[config.mk]
export PLATFORM = ihp-sg13g2
export DESIGN_NAME = avr_cpu_fetch
export DESIGN_NICKNAME = d
export VERILOG_FILES = /design/src/rtl/avr_cpu_fetch.sv
export SDC_FILE = /design/constraint.sdc
export NUM_CORES = 1
export LEC_CHECK = 0
export BUFFER_PORTS_ARGS = -buffer_cell sg13g2_buf_4
export CORE_AREA = 18 18 105 108
export CTS_CLUSTER_DIAMETER = 120
export CTS_CLUSTER_SIZE = 5
export DETAILED_ROUTE_END_ITERATION = 12
export DIE_AREA = 0 0 123 126
export GPL_TIMING_DRIVEN = 0
export HOLD_SLACK_MARGIN = 0.1
export PLACE_DENSITY = 0.81
export SYNTH_ARGS = -nofsm -noshare
export SYNTH_HDL_FRONTEND = slang
export SYNTH_SLANG_ARGS = --single-unit
[constraint.sdc]
create_clock -name clk -period 2.41 [get_ports clk]
set_clock_uncertainty 0.05 [all_clocks]
set_input_delay 0.241 -clock clk [delete_from_list [all_inputs] [get_ports clk]]
set_output_delay 0.241 -clock clk [all_outputs]
set_load 0.005 [all_outputs]
[src/rtl/avr_cpu_fetch.sv]
// AVR instruction fetch / PC unit: drives the 1-cycle synchronous program-memory port and feeds
// opcode/opcode_cycle to the decoder; RJMP completes in two cycles with no bubble. Optional macro: AVR_CPU_FETCH_STALL_EN.
module avr_cpu_fetch #(
    parameter int PC_WIDTH = 10
) (
    input  logic                clk,
    input  logic                rst,
    output logic [PC_WIDTH-1:0] pm_addr,
    input  logic [15:0]         pm_data,
    output logic [15:0]         opcode,
    output logic                opcode_cycle,
    input  logic                hold,
    input  logic [11:0]         rjmp,
`ifdef AVR_CPU_FETCH_STALL_EN
    input  logic                stall,
`endif
    output logic [PC_WIDTH-1:0] pc
);

    localparam int EXT_W = (PC_WIDTH > 12) ? PC_WIDTH : 12;
    localparam logic [PC_WIDTH-1:0] PC_ONE = 1;

    typedef enum logic [1:0] {
        FILL = 2'd0,
        RUN  = 2'd1,
        JUMP = 2'd2
    } state_t;

    state_t              state_q, state_d;
    logic [PC_WIDTH-1:0] pc_q, pc_d;
    logic [15:0]         op_lat_q, op_lat_d;

    logic                stall_act;
    logic [EXT_W-1:0]    rjmp_ext;
    logic [PC_WIDTH-1:0] pc_inc;
    logic [PC_WIDTH-1:0] jmp_target;

`ifdef AVR_CPU_FETCH_STALL_EN
    assign stall_act = stall;
`else
    assign stall_act = 1'b0;
`endif

    // Sign-extend to at least PC_WIDTH, then wrap modulo 2^PC_WIDTH.
    assign rjmp_ext   = EXT_W'(signed'(rjmp));
    assign pc_inc     = pc_q + PC_ONE;
    assign jmp_target = pc_inc + rjmp_ext[PC_WIDTH-1:0];

    always_comb begin
        state_d      = state_q;
        pc_d         = pc_q;
        op_lat_d     = op_lat_q;
        pm_addr      = pc_q;
        opcode       = 16'h0000;
        opcode_cycle = 1'b0;

        case (state_q)
            FILL: begin
                state_d = RUN;
            end
            RUN: begin
                opcode = pm_data;
                if (hold) begin
                    pm_addr  = jmp_target;
                    pc_d     = jmp_target;
                    op_lat_d = pm_data;
                    state_d  = JUMP;
                end else begin
                    pm_addr = pc_inc;
                    pc_d    = pc_inc;
                end
            end
            JUMP: begin
                opcode       = op_lat_q;
                opcode_cycle = 1'b1;
                state_d      = RUN;
            end
            default: begin
                state_d = FILL;
            end
        endcase

        // Re-reading pc_q keeps pm_data aligned with the frozen instruction.
        if (stall_act) begin
            state_d  = state_q;
            pc_d     = pc_q;
            op_lat_d = op_lat_q;
            pm_addr  = pc_q;
        end
    end

    always_ff @(posedge clk) begin
        if (rst) begin
            state_q  <= FILL;
            pc_q     <= '0;
            op_lat_q <= 16'h0000;
        end else begin
            state_q  <= state_d;
            pc_q     <= pc_d;
            op_lat_q <= op_lat_d;
        end
    end

    assign pc = pc_q;

endmodule

# Yosys cells after proc, flatten, opt, wreduce, memory -nomap -nowiden
# Index checks and enable logic that the tools add are counted.
[totals]
register_bits = 28
input_bits = 31
out_inout_bits = 37
wordCells = 17
[classes]
addsub = 2
eq_ne = 3
n_mux = 6
n_reduce_logical = 3
[ops]
columns = ["operator", "count"]
rows = [
  ["16-bit one-hot mux with 2 select lines", 1],
  ["10-bit two-way mux", 2],
  ["10-bit by 1-bit adder with 10-bit output (second input constant)", 1],
  ["10-bit adder", 1],
  ["2-bit one-hot mux with 2 select lines", 1],
  ["2-bit by 1-bit == test with 1-bit output (second input constant)", 1],
  ["2-bit == test (second input constant)", 1],
  ["2-bit logical NOT", 1],
  ["2-bit two-way mux", 1],
  ["2-bit != test (second input constant)", 1],
  ["2-bit AND reduction", 1],
  ["2-bit OR reduction", 1],
  ["1-bit two-way mux", 1],
]

# Logic depth before layout (Yosys ltp)
[depth]
depth_word = 4
ltp_mapped = 11
depth_no_buf = 9

# Worst setup path before layout
# Ideal clock, no wire load.
[synth_path]
kind = "register to output"
start = "register pc_q[0] (netlist: pc[0])"
end = "output port pm_addr[9]"
t_arrival_ns = 1.585
required_time_ns = 2.119
path_slack_ns = 0.534
path_stages_with_launch = 11
path_cell_list = "dfrbpq_1 -> buf_16 -> and2_2 -> a221oi_1 -> a21o_2 -> nand4_1 -> a21oi_2 -> a221oi_1 -> o21ai_1 -> nand3_1 -> xor2_1"
[synth_between]
elab_chain_len = 4
[synth_rtl]
columns = ["item", "line", "source"]
rows = [
  ["start, declared", "30", "logic [PC_WIDTH-1:0] pc_q, pc_d;"],
  ["start signal, assigned", "99", "pc_q <= pc_d;"],
  ["10-bit by 1-bit adder with 10-bit output *", "46", "assign pc_inc = pc_q + PC_ONE;"],
  ["10-bit adder", "47", "assign jmp_target = pc_inc + rjmp_ext[PC_WIDTH-1:0];"],
  ["10-bit two-way mux *", "63", "if (hold) begin"],
  ["10-bit two-way mux *", "--", ""],
  ["end, declared", "8", "output logic [PC_WIDTH-1:0] pm_addr,"],
]
# Every way passes the cells marked *; elsewhere a longest branch is shown, timed or not.

# Worst setup path in the final report
[layout_path]
start = "register pc_q[1] (netlist: pc[1])"
end = "output port pm_addr[6]"
# Same word-level chain as after synthesis.

==> out/qor.yml <==
timing_hold_violations_final: 0
drv_fanout: 0
die_w_um: 123
syn_inst: 307
min_period_ps: 2280
ys_seq_area_share_pct: 34.4
cts_max_path_buffers: 2
drv_cap: 0
grt_pass1_wl_mm: 15.7
critical_path.most_common_cell: "o21ai_1"
grt_pass1_vias: 2508
ys_ff_latch: 28
drt_iter0_drc: 204
synth_top_area_cell: "dfrbpq_1"
drt-metal2-wl_mm: 5.29
tns_ps: 0
root_buffer: "buf_4"
fmax_mhz: 439
end_kind: "primary output"
cts_hold_buf: 0
utilization_pct: 73.0
synth_comb_area_leader: "simple AND/OR/NAND/NOR gates"
slew_headroom_pct: 85.2
antenna_cells: 0
synthSimpleGateAreaFrac_pct: 27.3
syn_area_um2: 3990
dp_hpwl_mm: 7.80
synthTopCellsByCount: "nand2_1, a21oi_1, dfrbpq_1"
rows: 23
worstPathMaxFanout: 8
routed.top_layer: "Metal4"
ir_worst_vdd_mv: 2.00
io_pins: 68
yosys_warnings: 1
tightest_slew_ps: 372
start_kind: "register"
hold_ws_ps: 162
die-area_um2: 15500
setup_violations: 0
wire_per_inst_um: 22.4
critical_path_arrival_ps: 1990
drtPass1Iterations: 4
synth_compound_area_share_pct: 22.7
crit_required_ps: 2120
synth_cell_type_count: 33
yosys-mux-area-fraction_pct: 1.82
fin_crit_sh_pct: 94.6
num_vias: 2535
htreeDepth: 2
clock_sinks: 28
start_util_pct: 53.1
power_uw: 1140
insertion_delay_ps: 200
nFillCells: 376
yosysMostFrequentCell: "nand2_1"
rsz0062_at_grt: "no"
crit_chain: "buf_4, and2_2, a221oi_1, buf_2, a21o_1, and4_1, buf_8, o21ai_1, o21ai_1, o21ai_1, o21ai_1, buf_2, xor2_1, buf_4"
grt_max_degree: 9
synth_xor_area_share_pct: 4.73
powerDensity_nw_per_um2: 208
netlist_top_cells_area: "dfrbpq_1, nand2_1, a21oi_1"
cts_tree: "done"
taps: 0
cts_buffers: 5
wl_metal3_mm: 4.01
wl_mm: 9.77
drive_above_1_share_pct: 21.5
syn2layout_area_growth_pct: 37.5
drv_slew: 0
remaining_drc_errors: 0
synthFlopType: "dfrbpq_1"
critPathSlowestCell: "dfrbpq_1"
viasPerCell: 5.80
die_y_um: 126
p_leak_uw: 0.162
dr_wl_metal4_um: 472
grt_overflow: 0
gp_congestion: 0.516
outcome: "finished clean"
path_class: "register to primary output"
grt_usage_pct: 8.69
layout.nets: 470
drtAntennaViolNets: 0
worstHoldPathType: "primary input to register"
core-area_um2: 7510
synth_top_area_share_pct: 34.4
path_clk_slew_ps: 50
syn_area_per_cell_um2: 13.0
antenna_found_initial: 0
io_buffers: 63
slowest_delay_ps: 200
==> flip-flops by register name (all words and copies together), names as in the netlist <==
signal,cells
op_lat_q,16
pc,10
state_q,2
==> report_power, final <==
group          switching [µW]  internal, µW  total [µW]
sequential               14.8           659         674
clock                     100          77.0         178
combinational             137           150         287
total                     252           886        1140
==> metrics by stage <==
| stage | cells | worst slack [ps] | cell area (µm²) |
|---|---|---|---|
| floorplan | 334 | 534 | 4180 |
| global placement | 397 | 210 | 5100 |
| detailed placement | 416 | 2.04 | 5240 |
| CTS | 432 | 2.14 | 5400 |
| global route | 437 | 9.34 | 5480 |
| finish | 437 | 131 | 5480 |
==> per-layer routing <==
metal	vias up	track usage (%)
Metal5	-	0
Metal4	0	0.277
Metal3	83	12.5
Metal2	1133	23.6
Metal1	1319	-
==> logic make-up (layout without fill, tap and decap cells) <==
logic type	count (synthesis)	count (layout)
buf+inv	43	146
compound gates	90	90
xor+xnor	13	13
flops	28	28
mux	4	4
other cells	1	28
simple gates	128	128
==> path summary, 6_finish.rpt <==
kind | startpoint | slack [ps] | cells after the start | endpoint
worst max register to register | pc[1]$_SDFF_PP0_ | 150 | 19 | pc[6]$_SDFF_PP0_
worst min register to register | op_lat_q[2]$_SDFFE_PP0P_ | 250 | 2 | op_lat_q[2]$_SDFFE_PP0P_
worst max-delay path | pc[1]$_SDFF_PP0_ | 130 | 14 | pm_addr[6]
worst min-delay path | pm_data[11] | 160 | 3 | op_lat_q[11]$_SDFFE_PP0P_
==> timing repair <==
| item | CTS | global route |
|---|---|---|
| setup buffers | 11 | 6 |
| pin swaps | 5 | 7 |
| gates resized for setup | 1 | 14 |
| endpoints found under the setup margin | 5 | 6 |
==> cell usage in the layout (no fill, tap or decap), types with 7 or more instances in the layout <==
cell type / Yosys / routed
xor2_1: 7 / 7
nor2b_1: 13 / 13
a22oi_1: 21 / 21
inv_1: 25 / 25
nand2_1: 48 / 48
nor2_1: 19 / 19
tiehi: 1 / 28
dfrbpq_1: 28 / 26
buf_1: 10 / 40
nor3_1: 10 / 9
o21ai_1: 25 / 25
a21oi_1: 33 / 32
nand3_1: 12 / 12
buf_4: 6 / 75
==> worst max-delay path, delay by kind of cell, from the launching register on <==
kind | cells | cell delay (ps)
and+or+nand+nor | 2 | 280
xor gates and xnor gates | 1 | 130
AOI/OAI and AO/OA | 6 | 620
buffers and inverters | 5 | 560
DFF | 1 | 200
==> final cells by class <==
class | count | area (µm²) | area share (%)
Sequential cell | 28 | 1380 | 25.1
Clock buffer | 5 | 72.6 | 1.32
Tie cell | 28 | 203 | 3.70
Timing Repair Buffer | 99 | 1220 | 22.3
Multi-Input combinational cell | 235 | 2290 | 41.8
Buffer | 17 | 183 | 3.34
Inverter | 25 | 136 | 2.48
Power figures use the tool's default switching activity.
